This run uses the IHP SG13G2 PDK with a modified .lib file. The gates' delay, capacitance and power values were changed, so the results differ from those of the original IHP SG13G2. The other PDK files (.lef, .gds, wire RC) are unchanged.

--- config.mk ---
export PLATFORM = ihp-sg13g2
export DESIGN_NAME = dt_res_pack
export DESIGN_NICKNAME = d
export VERILOG_FILES = /design/src/rtl/dt_res_pack.sv
export SDC_FILE = /design/constraint.sdc
export NUM_CORES = 1
export LEC_CHECK = 0
export ABC_AREA = 1
export CORE_UTILIZATION = 46
export CTS_BUF_LIST = sg13g2_buf_8
export CTS_CLUSTER_DIAMETER = 60
export DETAILED_ROUTE_END_ITERATION = 16
export DONT_BUFFER_PORTS = 1
export LIB_FILES = /design/modified/sg13g2_stdcell_typ_1p20V_25C.lib
export RECOVER_POWER = 25
export SKIP_LAST_GASP = 1
export SLEW_MARGIN = 5
export SYNTH_ARGS = -nofsm -noshare
export SYNTH_HDL_FRONTEND = slang
export SYNTH_SLANG_ARGS = --single-unit
export TNS_END_PERCENT = 30
--- constraint.sdc ---
create_clock -name clk -period 1.1 [get_ports clk]
set_input_delay 0.22 -clock clk [delete_from_list [all_inputs] [get_ports clk]]
set_output_delay 0.22 -clock clk [all_outputs]
set_load 0.02 [all_outputs]
--- src/rtl/dt_res_pack.sv ---
// Packs the 8-bit result map back into 16-pixel binary words (MSB = lowest pixel
// address). A pixel is set when the byte meets the threshold, or misses it when INVERT is set.
module dt_res_pack #(
   parameter int PIX_AW = 14,
   parameter bit INVERT = 1'b0
) (
   input  logic              clk,
   input  logic              reset,
   input  logic              start,
   input  logic [7:0]        threshold,
   output logic              done,
   output logic              res_rd,
   output logic [PIX_AW-1:0] res_addr,
   input  logic [7:0]        res_di,
   output logic              pk_wr,
   output logic [PIX_AW-5:0] pk_addr,
   output logic [15:0]       pk_do
);

   localparam int WAW = PIX_AW - 4;
   localparam logic [PIX_AW-1:0] ADDR_LAST_M1 = {{(PIX_AW-1){1'b1}}, 1'b0};

   typedef enum logic [2:0] {S_IDLE, S_READ, S_DRAIN, S_FIN, S_DONE} state_t;

   state_t            state_q, state_d;
   logic              done_q, done_d;
   logic              res_rd_q, res_rd_d;
   logic [PIX_AW-1:0] res_addr_q, res_addr_d;
   logic              pk_wr_q, pk_wr_d;
   logic [WAW-1:0]    pk_addr_q, pk_addr_d;
   logic [15:0]       pk_do_q, pk_do_d;
   logic [15:0]       shreg_q, shreg_d;
   logic [3:0]        bit_cnt_q, bit_cnt_d;
   logic              pix_bit;

   always_comb begin
      state_d    = state_q;
      done_d     = done_q;
      res_rd_d   = res_rd_q;
      res_addr_d = res_addr_q;
      pk_wr_d    = 1'b0;
      pk_addr_d  = pk_addr_q;
      pk_do_d    = pk_do_q;
      shreg_d    = shreg_q;
      bit_cnt_d  = bit_cnt_q;
      pix_bit    = INVERT ? (res_di < threshold) : (res_di >= threshold);

      // res_di seen this cycle belongs to the address issued on the previous edge
      if (res_rd_q) begin
         shreg_d   = {shreg_q[14:0], pix_bit};
         bit_cnt_d = bit_cnt_q + 4'd1;
         if (bit_cnt_q == 4'hF) begin
            pk_wr_d   = 1'b1;
            pk_do_d   = shreg_d;
            pk_addr_d = res_addr_q[PIX_AW-1:4];
         end
      end

      unique case (state_q)
         S_IDLE, S_DONE: begin
            if (start) begin
               state_d    = S_READ;
               done_d     = 1'b0;
               res_rd_d   = 1'b1;
               res_addr_d = '0;
               bit_cnt_d  = '0;
            end
         end
         S_READ: begin
            res_addr_d = res_addr_q + PIX_AW'(1);
            if (res_addr_q == ADDR_LAST_M1) state_d = S_DRAIN;
         end
         S_DRAIN: begin
            res_rd_d = 1'b0;
            state_d  = S_FIN;
         end
         S_FIN: begin
            done_d  = 1'b1;
            state_d = S_DONE;
         end
         default: state_d = S_IDLE;
      endcase
   end

   always_ff @(posedge clk or negedge reset) begin
      if (!reset) begin
         state_q    <= S_IDLE;
         done_q     <= 1'b0;
         res_rd_q   <= 1'b0;
         res_addr_q <= '0;
         pk_wr_q    <= 1'b0;
         pk_addr_q  <= '0;
         pk_do_q    <= '0;
         shreg_q    <= '0;
         bit_cnt_q  <= '0;
      end else begin
         state_q    <= state_d;
         done_q     <= done_d;
         res_rd_q   <= res_rd_d;
         res_addr_q <= res_addr_d;
         pk_wr_q    <= pk_wr_d;
         pk_addr_q  <= pk_addr_d;
         pk_do_q    <= pk_do_d;
         shreg_q    <= shreg_d;
         bit_cnt_q  <= bit_cnt_d;
      end
   end

   assign done     = done_q;
   assign res_rd   = res_rd_q;
   assign res_addr = res_addr_q;
   assign pk_wr    = pk_wr_q;
   assign pk_addr  = pk_addr_q;
   assign pk_do    = pk_do_q;

endmodule

--- ihp-sg13g2_excerpts/config.mk ---
# From ihp-sg13g2/config.mk (excerpt)
# A value set with ?= is a default, which the design's own settings replace.
export DONT_USE_CELLS += \
sg13g2_lgcp_1 \
sg13g2_sighold \
sg13g2_slgcp_1 \
sg13g2_dfrbp_2
export CORE_MARGIN ?= 17.5
export PLACE_DENSITY ?= 0.65
export MIN_ROUTING_LAYER    ?= Metal2
export MAX_ROUTING_LAYER    ?= Metal5
--- ihp-sg13g2_excerpts/tech.lef ---
# From ihp-sg13g2/lef/sg13g2_tech.lef (excerpt)
LAYER Metal2
  TYPE ROUTING ;
  DIRECTION VERTICAL ;
  PITCH 0.48 ;
  WIDTH 0.20 ;
END Metal2
LAYER Metal3
  TYPE ROUTING ;
  DIRECTION HORIZONTAL ;
  PITCH 0.42 ;
  WIDTH 0.20 ;
END Metal3
LAYER Metal4
  TYPE ROUTING ;
  DIRECTION VERTICAL ;
  PITCH 0.48 ;
  WIDTH 0.20 ;
END Metal4
LAYER Metal5
  TYPE ROUTING ;
  DIRECTION HORIZONTAL ;
  PITCH 0.42 ;
  WIDTH 0.20 ;
END Metal5
# From ihp-sg13g2/lef/sg13g2_stdcell.lef (excerpt)
SITE CoreSite
  CLASS CORE ;
  SIZE 0.48 BY 3.78 ;
END CoreSite
--- ihp-sg13g2_excerpts/setRC.tcl ---
# From ihp-sg13g2/setRC.tcl (excerpt)
# kohm/um and pF/um, for estimates until the routed wires are extracted.
set_layer_rc -layer Metal2 -resistance 2.53519E-03 -capacitance 1.69121E-04
set_layer_rc -layer Metal3 -resistance 1.54329E-03 -capacitance 1.82832E-04
set_layer_rc -layer Metal4 -resistance 6.31424E-04 -capacitance 1.66454E-04
set_layer_rc -layer Metal5 -resistance 6.84051E-04 -capacitance 8.57431E-05
set_wire_rc -signal -resistance 2.07259E-03 -capacitance 1.73072E-04
set_wire_rc -clock -resistance 2.48603E-03 -capacitance 1.44812E-04
--- ihp-sg13g2_excerpts/modified/cells.lib ---
/* modified .lib (not the original values) */
/* Excerpt of the modified library that the flow read. Cells: for some kinds of gate, the type with
   the most instances after synthesis of run 1. Some cells of the worst setup path after layout of
   run 1 are included. Delay tables are given for some arcs of that path, cut to the rows and
   columns near its slews and loads. Further tables are examples, with their first few index points
   only. Other cells, attributes and tables are omitted. */
/* /design/modified/sg13g2_stdcell_typ_1p20V_25C.lib (modified) */
library (sg13g2_stdcell_typ_1p20V_25C) {
  delay_model : table_lookup;
  capacitive_load_unit (1,pf);
  leakage_power_unit : "1pW";
  time_unit : "1ns";
  voltage_unit : "1V";
  nom_voltage : 1.2;
  power_lut_template (POWER_7x7ds1) {
    variable_1 : input_transition_time;
    variable_2 : total_output_net_capacitance;
  }
  lu_table_template (TIMING_DELAY_7x7ds1) {
    variable_1 : input_net_transition;
    variable_2 : total_output_net_capacitance;
  }
  power_lut_template (passive_POWER_7x1ds1) {
    variable_1 : input_transition_time;
  }
  cell (sg13g2_a21oi_1) {
    area : 9.072;
    cell_leakage_power : 153.399;
    pin (Y) {
      direction : "output";
      function : "!((A1*A2)+B1)";
      timing () {
        related_pin : "A1";
        timing_sense : negative_unate;
        timing_type : combinational;
        cell_rise (TIMING_DELAY_7x7ds1) {
          index_1 ("0.0186, 0.0966, 0.174");
          index_2 ("0.001, 0.0234");
          values ( \
            "0.0483175, 0.184064", \
            "0.0748272, 0.217497", \
            "0.0893387, 0.245606" \
          );
        }
      }
      internal_power () {
        related_pin : "B1";
        rise_power (POWER_7x7ds1) {
          index_1 ("0.0186, 0.0966, 0.174");
          index_2 ("0.001, 0.0234, 0.039");
          values ( \
            "0.00235911, 0.00282981, 0.00278639", \
            "0.00229658, 0.00256801, 0.00261854", \
            "0.00245858, 0.00248748, 0.00255008" \
          );
        }
      }
    }
    pin (A1) {
      direction : "input";
      capacitance : 0.00256183;
    }
    pin (A2) {
      direction : "input";
      capacitance : 0.00259207;
    }
    pin (B1) {
      direction : "input";
      capacitance : 0.00244655;
    }
  }
  cell (sg13g2_buf_2) {
    area : 9.072;
    cell_leakage_power : 147.051;
    pin (X) {
      direction : "output";
      function : "A";
      timing () {
        related_pin : "A";
        timing_sense : positive_unate;
        timing_type : combinational;
        cell_rise (TIMING_DELAY_7x7ds1) {
          index_1 ("0.0186, 0.0966");
          index_2 ("0.001, 0.0468");
          values ( \
            "0.0532649, 0.119892", \
            "0.088833, 0.156487" \
          );
        }
      }
    }
    pin (A) {
      direction : "input";
      capacitance : 0.00303834;
    }
  }
  cell (sg13g2_dfrbpq_1) {
    area : 48.9888;
    cell_leakage_power : 684.091;
    pin (Q) {
      direction : "output";
      function : "IQ";
      timing () {
        related_pin : "CLK";
        timing_sense : non_unate;
        timing_type : rising_edge;
        cell_fall (TIMING_DELAY_7x7ds1) {
          index_1 ("0.0186, 0.0966");
          index_2 ("0.001, 0.0234, 0.039");
          values ( \
            "0.132685, 0.179841, 0.209609", \
            "0.165029, 0.212294, 0.242179" \
          );
        }
      }
    }
    pin (CLK) {
      direction : "input";
      capacitance : 0.00296356;
      internal_power () {
        rise_power (passive_POWER_7x1ds1) {
          index_1 ("0.0186, 0.0966, 0.174");
          values ( \
            "0.0142504, 0.013752, 0.0137861" \
          );
        }
      }
    }
    pin (D) {
      direction : "input";
      capacitance : 0.00151899;
    }
    pin (RESET_B) {
      direction : "input";
      capacitance : 0.00544273;
    }
    ff (IQ,IQN) {
      clear : "RESET_B'";
      clocked_on : "CLK";
      next_state : "D";
    }
  }
  cell (sg13g2_inv_1) {
    area : 5.4432;
    cell_leakage_power : 49.1425;
    pin (Y) {
      direction : "output";
      function : "!(A)";
    }
    pin (A) {
      direction : "input";
      capacitance : 0.00275275;
    }
  }
  cell (sg13g2_inv_2) {
    area : 7.2576;
    pin (Y) {
      direction : "output";
      function : "!(A)";
      timing () {
        related_pin : "A";
        timing_sense : negative_unate;
        timing_type : combinational;
        cell_fall (TIMING_DELAY_7x7ds1) {
          index_1 ("0.0966, 0.174");
          index_2 ("0.001, 0.0468");
          values ( \
            "0.0290854, 0.0996617", \
            "0.0365179, 0.128512" \
          );
        }
      }
    }
    pin (A) {
      direction : "input";
      capacitance : 0.00544788;
    }
  }
  cell (sg13g2_mux2_1) {
    area : 18.144;
    cell_leakage_power : 253.729;
    pin (X) {
      direction : "output";
      function : "(!S*A0)+(S*A1)";
      timing () {
        related_pin : "A0";
        timing_sense : positive_unate;
        timing_type : combinational;
        cell_rise (TIMING_DELAY_7x7ds1) {
          index_1 ("0.0186, 0.0966");
          index_2 ("0.001, 0.0234, 0.039");
          values ( \
            "0.10809, 0.204709, 0.265441", \
            "0.156678, 0.253753, 0.314617" \
          );
        }
      }
    }
    pin (A0) {
      direction : "input";
      capacitance : 0.00328105;
    }
    pin (A1) {
      direction : "input";
      capacitance : 0.00340384;
    }
    pin (S) {
      direction : "input";
      capacitance : 0.00595937;
    }
  }
  cell (sg13g2_nand2_1) {
    area : 7.2576;
    cell_leakage_power : 75.5584;
    pin (Y) {
      direction : "output";
      function : "!(A*B)";
    }
    pin (A) {
      direction : "input";
      capacitance : 0.00245304;
    }
    pin (B) {
      direction : "input";
      capacitance : 0.0025314;
    }
  }
  cell (sg13g2_nand2_2) {
    area : 10.8864;
    pin (Y) {
      direction : "output";
      function : "!(A*B)";
      timing () {
        related_pin : "A";
        timing_sense : negative_unate;
        timing_type : combinational;
        cell_rise (TIMING_DELAY_7x7ds1) {
          index_1 ("0.0966, 0.174, 0.3294");
          index_2 ("0.001, 0.0468");
          values ( \
            "0.0401411, 0.133233", \
            "0.0493615, 0.167852", \
            "0.0604156, 0.221809" \
          );
        }
      }
    }
    pin (A) {
      direction : "input";
      capacitance : 0.00475288;
    }
    pin (B) {
      direction : "input";
      capacitance : 0.00485616;
    }
  }
  cell (sg13g2_nand3b_1) {
    area : 12.7008;
    pin (Y) {
      direction : "output";
      function : "!(!A_N*B*C)";
      timing () {
        related_pin : "C";
        timing_sense : negative_unate;
        timing_type : combinational;
        cell_fall (TIMING_DELAY_7x7ds1) {
          index_1 ("0.0186, 0.0966, 0.174");
          index_2 ("0.001, 0.0234");
          values ( \
            "0.0620417, 0.2022", \
            "0.0877784, 0.23376", \
            "0.104988, 0.260619" \
          );
        }
      }
    }
    pin (A_N) {
      direction : "input";
      capacitance : 0.00188918;
    }
    pin (B) {
      direction : "input";
      capacitance : 0.00252713;
    }
    pin (C) {
      direction : "input";
      capacitance : 0.00254136;
    }
  }
  cell (sg13g2_nor2_1) {
    area : 7.2576;
    cell_leakage_power : 77.9481;
    pin (Y) {
      direction : "output";
      function : "!(A+B)";
      internal_power () {
        related_pin : "B";
        rise_power (POWER_7x7ds1) {
          index_1 ("0.0186, 0.0966, 0.174");
          index_2 ("0.001, 0.0234, 0.039");
          values ( \
            "0.0021685, 0.0025741, 0.00257653", \
            "0.00208752, 0.0023282, 0.00236268", \
            "0.00223711, 0.00230673, 0.00232521" \
          );
        }
      }
    }
    pin (A) {
      direction : "input";
      capacitance : 0.00249336;
    }
    pin (B) {
      direction : "input";
      capacitance : 0.00239363;
    }
  }
  cell (sg13g2_nor2_2) {
    area : 10.8864;
    pin (Y) {
      direction : "output";
      function : "!(A+B)";
      timing () {
        related_pin : "B";
        timing_sense : negative_unate;
        timing_type : combinational;
        cell_rise (TIMING_DELAY_7x7ds1) {
          index_1 ("0.0186, 0.0966");
          index_2 ("0.001, 0.0234, 0.039");
          values ( \
            "0.0301291, 0.0963377, 0.140626", \
            "0.0500374, 0.129245, 0.174527" \
          );
        }
      }
    }
    pin (A) {
      direction : "input";
      capacitance : 0.00475872;
    }
    pin (B) {
      direction : "input";
      capacitance : 0.00459554;
    }
  }
  cell (sg13g2_o21ai_1) {
    area : 9.072;
    cell_leakage_power : 139.304;
    pin (Y) {
      direction : "output";
      function : "!((A1+A2)*B1)";
      timing () {
        related_pin : "A2";
        timing_sense : negative_unate;
        timing_type : combinational;
        cell_rise (TIMING_DELAY_7x7ds1) {
          index_1 ("0.0186, 0.0966");
          index_2 ("0.001, 0.0234");
          values ( \
            "0.0912347, 0.337528", \
            "0.13712, 0.393108" \
          );
        }
      }
    }
    pin (A1) {
      direction : "input";
      capacitance : 0.00357384;
    }
    pin (A2) {
      direction : "input";
      capacitance : 0.00354104;
    }
    pin (B1) {
      direction : "input";
      capacitance : 0.00340221;
    }
  }
  cell (sg13g2_xnor2_1) {
    area : 14.5152;
    cell_leakage_power : 231.773;
    pin (Y) {
      direction : "output";
      function : "!(A^B)";
      timing () {
        related_pin : "A";
        timing_sense : non_unate;
        timing_type : combinational;
        cell_rise (TIMING_DELAY_7x7ds1) {
          index_1 ("0.0186, 0.0966, 0.174");
          index_2 ("0.001, 0.0234");
          values ( \
            "0.0533082, 0.182687", \
            "0.080299, 0.214211", \
            "0.0970663, 0.24144" \
          );
        }
      }
    }
    pin (A) {
      direction : "input";
      capacitance : 0.00449743;
    }
    pin (B) {
      direction : "input";
      capacitance : 0.00407065;
    }
  }
}
# results with the modified .lib
# Word level (Yosys, flattened, before mapping)

Index checks and enable logic that the tools add are counted.

Flip-flop bits (word level): 65
Output and inout port bits: 43
Word-level logic and storage cells: 44

Equality and inequality tests: 8
Order comparisons: 1
Reduce and logical (&&, ||, !) cells: 10
Multiplexer cells: 14
$add $sub $neg: 2

Operators by type and width:

| operator                                       | number |
|---|---|
| case mux 14 bit (2 select lines)               | 1 |
| adder 14 x 1 -> 14 bit (second input constant) | 1 |
| == test 14 bit (second input constant)         | 1 |
| 2-to-1 mux 14 bit                              | 1 |
| 2-to-1 mux 4 bit                               | 3 |
| case mux 3 bit (4 select lines)                | 1 |
| AND reduction 2 bit                            | 5 |
| >= comparator 8 bit                            | 1 |
| == test 3 x 2 -> 1 bit (second input constant) | 2 |
| 2-to-1 mux 3 bit                               | 2 |
| nonzero test 2 bit                             | 3 |
| adder 4 x 1 -> 4 bit (second input constant)   | 1 |
| == test 4 bit (second input constant)          | 1 |
| 2-to-1 mux 1 bit                               | 4 |
| inequality test 2 bit (second input constant)  | 2 |
| case mux 1 bit (2 select lines)                | 2 |
| == test 3 x 1 -> 1 bit (second input constant) | 1 |
| == test 3 bit (second input constant)          | 1 |
| logical NOT 3 bit                              | 1 |
| OR reduction 2 bit                             | 1 |

# Logic depth before layout (Yosys ltp)

Gate-level depths: netlist of run 1.

Depth after elaboration: 4
Depth in mapped cells: 11
Mapped depth without buffers: 11

# Least setup slack after synthesis of run 1

OpenSTA, ideal clock, no wires.

Kind: flip-flop to flip-flop
From: register res_addr_q[1], in the netlist res_addr[1]
To: register res_addr_q[13], in the netlist res_addr[13]
Setup slack: 174 ps
Stages on the path, launching flop included: 10
Clock period less this slack: 926 ps
Arrival: 824 ps
Buffers on the path: 0
Setup time: 102 ps
Cells stage by stage: dfrbpq_1 > inv_4 > nor3_2 > nand2_2 > nor2_2 > inv_2 > nor2_2 > nand3_1 > nor2_1 > nand2b_1

Cells in the longest elaborated chain, start to end: 2

Ends and longest elaborated chain:

| element                          | RTL line | RTL |
|---|---|---|
| start, declared                  | 28       | `logic [PIX_AW-1:0] res_addr_q, res_addr_d;` |
| start signal, assigned           | 100      | `res_addr_q <= res_addr_d;` |
| adder 14 x 1 -> 14 bit           | 70       | `res_addr_d = res_addr_q + PIX_AW'(1);` |
| case mux 14 bit (2 select lines) | 59       | `unique case (state_q)` |

No other way between the ends.
A chain may end at the register's enable or synchronous reset.

# Worst setup path after layout of run 1

From: register state_q[1]
To: register res_addr_q[3], in the netlist res_addr[3]

Cells in the longest elaborated chain, start to end: 4

Ends and longest elaborated chain:

| element                                                                             | RTL line | RTL |
|---|---|---|
| start, declared                                                                     | 25       | `state_t state_q, state_d;` |
| start signal, assigned                                                              | 97       | `state_q <= state_d;` |
| == test 3 bit / logical NOT 3 bit (equally long branches)                           | 59       |  |
| OR reduction 2 bit                                                                  | 59       |  |
| inequality test 2 bit (no source line) / nonzero test 2 bit (equally long branches) | --       |  |
| AND reduction 2 bit (no source line)                                                | --       |  |

Several ways; a longest one is shown, not always the timed one.

# Cells and area after synthesis of run 1, for the excerpt's cell types

Cells by type:

| cell type                     | number | total area (sq um) |
|---|---|---|
| dfrbpq_1                      | 65     | 3184.3 |
| nor2_1                        | 58     | 420.9 |
| a21oi_1                       | 46     | 417.3 |
| inv_1                         | 45     | 244.9 |
| nand2_1                       | 18     | 130.6 |
| o21ai_1                       | 9      | 81.6 |
| nand2_2                       | 5      | 54.4 |
| inv_2                         | 5      | 36.3 |
| mux2_1                        | 4      | 72.6 |
| nor2_2                        | 4      | 43.5 |
| buf_2                         | 4      | 36.3 |
| xnor2_1                       | 1      | 14.5 |
| nand3b_1                      | 1      | 12.7 |
| types not in the excerpt (11) | 44     | 442.5 |
| total                         | 309    | 5192.6 |

# Worst setup path after layout of run 1, arc by arc

Loads are pin plus wire capacitance. Wire resistance can move a delay away from a plain table lookup.

Kind: flip-flop to flip-flop
Clock arrival at the launching flip-flop: 0.2174 ns

Arc by arc:

| cell type | pins   | transitions | input wire delay (ns) | input transition (ns) | fanout | output load (pF) | arc delay (ns) | arrival at the output (ns) |
|---|---|---|---|---|---|---|---|---|
| dfrbpq_1  | CLK->Q | rise->fall  | 0.0000                | 0.0271                | 4      | 0.0161           | 0.1679         | 0.3853 |
| inv_1     | A->Y   | fall->rise  | 0.0001                | 0.0492                | 2      | 0.0086           | 0.0451         | 0.4305 |
| nand3b_1  | C->Y   | rise->fall  | 0.0001                | 0.0398                | 3      | 0.0155           | 0.1606         | 0.5912 |
| nand2_2   | A->Y   | fall->rise  | 0.0001                | 0.1540                | 3      | 0.0126           | 0.0754         | 0.6666 |
| nor2_2    | B->Y   | rise->fall  | 0.0001                | 0.0592                | 3      | 0.0124           | 0.0476         | 0.7143 |
| nor2_2    | B->Y   | fall->rise  | 0.0001                | 0.0568                | 4      | 0.0233           | 0.1118         | 0.8262 |
| inv_2     | A->Y   | rise->fall  | 0.0002                | 0.1096                | 7      | 0.0329           | 0.0816         | 0.9080 |
| o21ai_1   | A2->Y  | fall->rise  | 0.0003                | 0.0650                | 1      | 0.0053           | 0.1668         | 1.0750 |

Arrival: 1.0751 ns
Required time: 1.1858 ns
Setup slack: 0.1108 ns

# results with the modified .lib
==> impl_metrics.csv, run 1 <==
group,metric,value,unit
synth,synth_nets,328,
finish,final_common_cell,"dfrbpq_1",
pwr,p_per_area,1480,nW/µm²
routing,routed_wl,8.30,mm
clock_tree,clkTransAtPathRegs,0.03,ns
run_status,failed_checks,"fanout limit",
synth,yosys_warnings,1,
clock_tree,cts_buffers,17,
timing,tns,0,ns
placed_design,pre_cts_slack,0.0995,ns
setup_path,startpoint_type,"flip-flop",
placed_design,port_buffers,0,
timing,hold_viol,0,
clock_tree,ctsRootBufferMaster,"buf_8",
placed_design,hpwl,6.31,mm
global_route,grt_pass1_vias,2131,
global_route,antenna_found_initial,0,
timing,relSlewSlack,92.8,%
placed_design,gp_routability_congestion,0.490,
finish,final_cell_mix,"65 x dfrbpq_1, 60 x inv_1, 58 x nor2_1, 46 x a21oi_1, 26 x buf_1",
global_route,grt_overflow,0,
synth,netlist_area,5190,µm²
routing,drtAntennaViolNets,0,
clock_tree,tritoncts_num_sinks,65,
finish,final_nets,367,
min_path,hold_class,"in -> async",
routing,drt_pre_antenna_iters,4,
timing,finalWorstSetupSlack,0.111,ns
pwr,leakage,0.269,µW
timing,worst_pin_slew,0.181,ns
synth,seq_area_frac_synth,61.3,%
pwr,p_total,8630,µW
synth,synth_cells,309,
global_route,grt_first_pass_wirelength,13.4,mm
synth,netlist-cell-type-count,24,
routing,via_per_inst,5.73,
timing,timing.final.crit_share,89.9,%
clock_tree,hold_buffers,0,
timing,rsz0062_at_grt,"false",
finish,antenna_cells,0,
clock_tree,cts_tree,"built",
floorplan,n_tap_cell,0,
clock_tree,worstSkewPairLatency,0.22,ns
finish,fin_util,54.0,%
floorplan,initial_core_util,48.2,%
placed_design,dp_cells,329,
clock_tree,cts_setup_buffers,0,
timing,drv_fanout,1,
setup_path,critical_path_required,1.19,ns
timing,finalSetupViolations,0,
finish,drive_gt1_share,10.8,%
timing,fmaxAchievable,1010,MHz
clock_tree,cts_buffer_depth,2,
setup_path,crit_type,"reg -> reg",
setup_path,path_max_fanout,7,
timing,slew_viol_final,0,
run_status,outcome,"finished, violations left",
routing,drc,0,
finish,syn2layout_area_growth,12.0,%
floorplan,num_rows,27,
setup_path,crit_path_end_kind,"flip-flop",
finish,stdcell_count,361,
setup_path,cp.arrival,1.08,ns
clock_tree,cts-resized-gates,0,
floorplan,die_width,141,µm
synth,synth-seq-cells,65,
floorplan,design.core.area,10800,µm²
timing,fin_skew,0.00590,ns
routing,drt_iter0_drc,82,
pwr,ir_drop,11.8,mV
synth,avgSynthCellArea,16.8,µm²
global_route,grt_max_degree,66,
routing,vias,2067,
timing,min_period,0.989,ns
floorplan,die_h,141,µm
clock_tree,cts-htree-levels,4,
flow_run,drv_cap,0,
floorplan,dieArea,20000,µm²
routing,wl_per_cell,23.0,µm
floorplan,num_io_pins,62,
global_route,globalRouteTotalUtil,6.13,%
-- cells in the mapped netlist (all sizes together) --
library cell   n  share of area [%]
dfrbpq        65                 61
nor2          62                8.9
inv           53                6.0
a21oi         46                8.0
nand2         23                3.6
nor3          13                2.7
o21ai          9                1.6
nor2b          8                1.5
buf            7                1.1
a22oi          6                1.3
nand3          5               0.87
mux2           4                1.4
nand2b         3               0.52
nand4          2               0.42
a21o           1               0.24
nand3b         1               0.24
xnor2          1               0.28
-- per-stage QoR --
step | cell area (µm²) | hold slack [ns]
2_1_floorplan | 5190 | 0.240
3_3_place_gp | 5330 | 0.247
3_5_place_dp | 5330 | 0.253
4_1_cts | 5820 | 0.0981
5_1_grt | 5820 | 0.0754
6_report | 5820 | 0.0867
-- critical path, cell delays in order (launching register included) --
cell	delay, ns
dfrbpq_1	0.17
inv_1	0.05
nand3b_1	0.16
nand2_2	0.08
nor2_2	0.05
nor2_2	0.11
inv_2	0.08
o21ai_1	0.17
-- registers in the layout, indices dropped and copies added (netlist names) --
| signal | count |
|---|---|
| pk_addr | 10 |
| bit_cnt_q | 4 |
| done | 1 |
| shreg_q | 15 |
| pk_wr | 1 |
| res_rd | 1 |
| state_q | 3 |
| res_addr | 14 |
| pk_do | 16 |
-- where the power goes --
part           internal, µW  switching [µW]
sequential             5170             315
clock                  1270             717
combinational           446             703
total                  6890            1740
-- cells by family (layout without fill, tap and decap cells) --
kind of cell	count (synthesis)	after routing	share of synthesized area, %
buffers and inverters	60	112	7.16
XOR/XNOR	1	1	0.280
AO/OA/AOI/OAI	62	62	11.1
flip-flops	65	65	61.3
multiplexers	4	4	1.40
AND/OR/NAND/NOR	117	117	18.7
-- path summary, 6_finish.rpt --
check	start	endpoint	slack (ns)	cells past startpoint
max	state_q[1]$_DFFE_PN0P_	res_addr[3]$_DFFE_PN0P_	0.11	7
min	reset	res_addr[0]$_DFFE_PN0P_	0.09	0
max reg2reg	state_q[1]$_DFFE_PN0P_	res_addr[3]$_DFFE_PN0P_	0.11	7
min reg2reg	shreg_q[8]$_DFFE_PN0P_	pk_do[9]$_DFFE_PN0P_	0.26	2
max in group asynchronous	reset	pk_do[6]$_DFFE_PN0P_	0.97	0
min in group clk	threshold[7]	shreg_q[0]$_DFFE_PN0P_	0.21	3
-- area by class of cell --
cell class                 instances  area [µm²]
timing repair buffer              27         198
inverter                          53         314
clock inverter                    15        81.6
clock buffer                      17         401
sequential                        65        3180
fill                             580        4960
multi-input combinational        184        1640
-- metal layers --
| layer | global-route usage (%) | part of all wire, % | wire [µm] | vias up |
|---|---|---|---|---|
| Metal1 | - | - | - | 1133 |
| Metal2 | 14.9 | 55 | 4580 | 908 |
| Metal3 | 10.1 | 44 | 3620 | 26 |
| Metal4 | 0.0466 | 1.2 | 103 | 0 |
| Metal5 | 0 | 0 | 0 | - |
(Power assumes the default switching activity.)
==> run 2: changes to the inputs <==
--- a/config.mk
+++ b/config.mk
@@ -13,6 +13,7 @@
 export DONT_BUFFER_PORTS = 1
 export LIB_FILES = /design/modified/sg13g2_stdcell_typ_1p20V_25C.lib
 export RECOVER_POWER = 25
+export REMOVE_ABC_BUFFERS = 1
 export SKIP_LAST_GASP = 1
 export SLEW_MARGIN = 5
 export SYNTH_ARGS = -nofsm -noshare
==> constraint.sdc (replaced) <==
create_clock -name clk -period 0.99 [get_ports clk]
set_input_delay 0.198 -clock clk [delete_from_list [all_inputs] [get_ports clk]]
set_output_delay 0.198 -clock clk [all_outputs]
set_load 0.02 [all_outputs]
# results with the modified .lib
==> impl_metrics.csv, run 2 (synthesis gave the netlist of run 1 again) <==
group,metric,value,unit
timing,worst_pin_slew,0.184,ns
floorplan,num_io_pins,62,
global_route,grt_first_pass_wirelength,13.8,mm
timing,fin_skew,0.00294,ns
setup_path,crit_type,"reg -> reg",
clock_tree,clkTransAtPathRegs,0.03,ns
pwr,leakage,0.263,µW
clock_tree,worstSkewPairLatency,0.22,ns
setup_path,rr_worst_depth,8,
setup_path,cpPeakStageDelay,0.17,ns
floorplan,initial_core_util,48.2,%
finish,final_common_cell,"dfrbpq_1",
floorplan,dieArea,20000,µm²
timing,finalWorstSetupSlack,0.0185,ns
run_status,outcome,"finished, violations left",
timing,timing.final.crit_share,98.1,%
timing,holdWs,0.0653,ns
routing,drtAntennaViolNets,0,
setup_path,crit_path_frequent_cell,"nor2_2",
clock_tree,cts_buffers,17,
routing,wl_per_cell,23.0,µm
global_route,globalRouteTotalUtil,6.31,%
finish,largest_reg_flops,16,
floorplan,die_width,141,µm
routing,route.metal4.wl,133,µm
setup_path,critical_path_required,1.10,ns
finish,final_cell_mix,"63 x dfrbpq_1, 60 x inv_1, 58 x nor2_1, 46 x a21oi_1, 35 x buf_1",
timing,relSlewSlack,92.6,%
pwr,ir_drop,18.2,mV
min_path,hold_class,"in -> async",
routing,drt_iter0_drc,111,
clock_tree,tritoncts_num_sinks,65,
floorplan,die_h,141,µm
setup_path,critPathSlowestCell,"dfrbpq_1",
setup_path,r2r_slack,0.02,ns
timing,slew_viol_final,0,
setup_path,crit_cells,8,
setup_path,path_buf_inv,2,
timing,min_period,0.971,ns
placed_design,pre_cts_slack,-0.0228,ns
setup_path,cp_top_family,"simple AND/OR/NAND/NOR gates",
global_route,grt_overflow,0,
global_route,antenna_found_initial,0,
placed_design,hpwl,6.35,mm
finish,antenna_cells,0,
routing,drc,0,
clock_tree,cts-htree-levels,4,
finish,fillers,574,
setup_path,path_cells,"inv_1, nand3b_1, nand2_2, nor2_2, nor2_2, buf_1, nand2_1, a22oi_1",
routing,wl_metal2,4.82,mm
global_route,grt_pass1_vias,2130,
placed_design,port_buffers,0,
finish,drive_gt1_share,12.6,%
finish,syn2layout_area_growth,15.2,%
timing,hold_viol,0,
finish,final_nets,380,
setup_path,cp.arrival,1.08,ns
setup_path,path_max_fanout,5,
timing,drv_fanout,1,
flow_run,drv_cap,0,
clock_tree,cts_buffer_depth,2,
routing,vias,2117,
run_status,failed_checks,"fanout limit",
routing,drt_pre_antenna_iters,4,
routing,wl_metal3,3.66,mm
timing,fmaxAchievable,1030,MHz
setup_path,startpoint_type,"flip-flop",
pwr,p_per_area,1630,nW/µm²
setup_path,crit_path_end_kind,"flip-flop",
clock_tree,cts_tree,"built",
routing,via_per_inst,5.66,
timing,tns,0,ns
floorplan,design.core.area,10800,µm²
timing,rsz0062_at_grt,"true",
clock_tree,ctsRootBufferMaster,"buf_8",
routing,routed_wl,8.62,mm
timing,finalSetupViolations,0,
global_route,grt_max_degree,66,
floorplan,n_tap_cell,0,
placed_design,gp_routability_congestion,0.503,
floorplan,num_rows,27,
==> run 2: cell types whose count changed in the layout (fill, tap and decap cells not counted), sizes merged <==
cell | before | now
buf | 44 | 57
==> run 2: what timing repair did <==
item	CTS	global route
cloned	0	0
endpoints found under the setup margin	4	14
resized for setup	1	5
hold buffers	0	0
setup buffers	1	9
pin swaps	2	7
==> run 2: worst paths after layout <==
path,endpoint,start
setup / recovery,res_addr[10]$_DFFE_PN0P_,state_q[0]$_DFFE_PN0P_
hold / removal,res_addr[12]$_DFFE_PN0P_,reset
setup reg to reg,res_addr[10]$_DFFE_PN0P_,state_q[0]$_DFFE_PN0P_
hold reg to reg,pk_do[4]$_DFFE_PN0P_,shreg_q[3]$_DFFE_PN0P_
max in group asynchronous,shreg_q[3]$_DFFE_PN0P_,reset
min in group clk,shreg_q[0]$_DFFE_PN0P_,threshold[7]
==> run 2: stage by stage <==
stage | std cells | total power, µW | utilization (%) | instance area [µm²]
final | 374 | 9760 | 55.5 | 5980
after global routing | 374 | 10200 | 55.5 | 5980
after CTS | 365 | 9730 | 54.8 | 5900
after detailed placement | 332 | 7460 | 50.2 | 5410
after global placement | 332 | 7430 | 50.2 | 5410
after floorplan | 302 | 6990 | - | 5130
==> run 2: per-layer routing <==
layer / GRT usage (%) / vias to the layer above / share of wire, %
Metal3: 10.1 / 26 / 42
Metal1: - / 1162 / -
Metal2: 15.7 / 929 / 56
Metal4: 0 / 0 / 1.5
Metal5: 0 / - / 0
==> run 2: final cells by class <==
class                   count  area [µm²]  area share [%]
flip-flops and latches     65        3190            53.3
multi-input cells         184        1650            27.5
clock buffers              17         401            6.70
repair buffers             40         348            5.82
inverters                  53         318            5.31
clock inverters            15        81.6            1.36
==> run 2: worst register-to-register path: cells and delay by family, from the launching register on <==
kind,cells,stage delay [ns]
and+or+nand+nor,5,0.43
buffers and inverters,2,0.17
DFF,1,0.17
AOI/OAI and AO/OA,1,0.08
==> run 2: report_power, final <==
| part | switching, µW | internal, µW |
|---|---|---|
| sequential | 346 | 5750 |
| clock | 814 | 1420 |
| combinational | 848 | 585 |
| total | 2010 | 7750 |
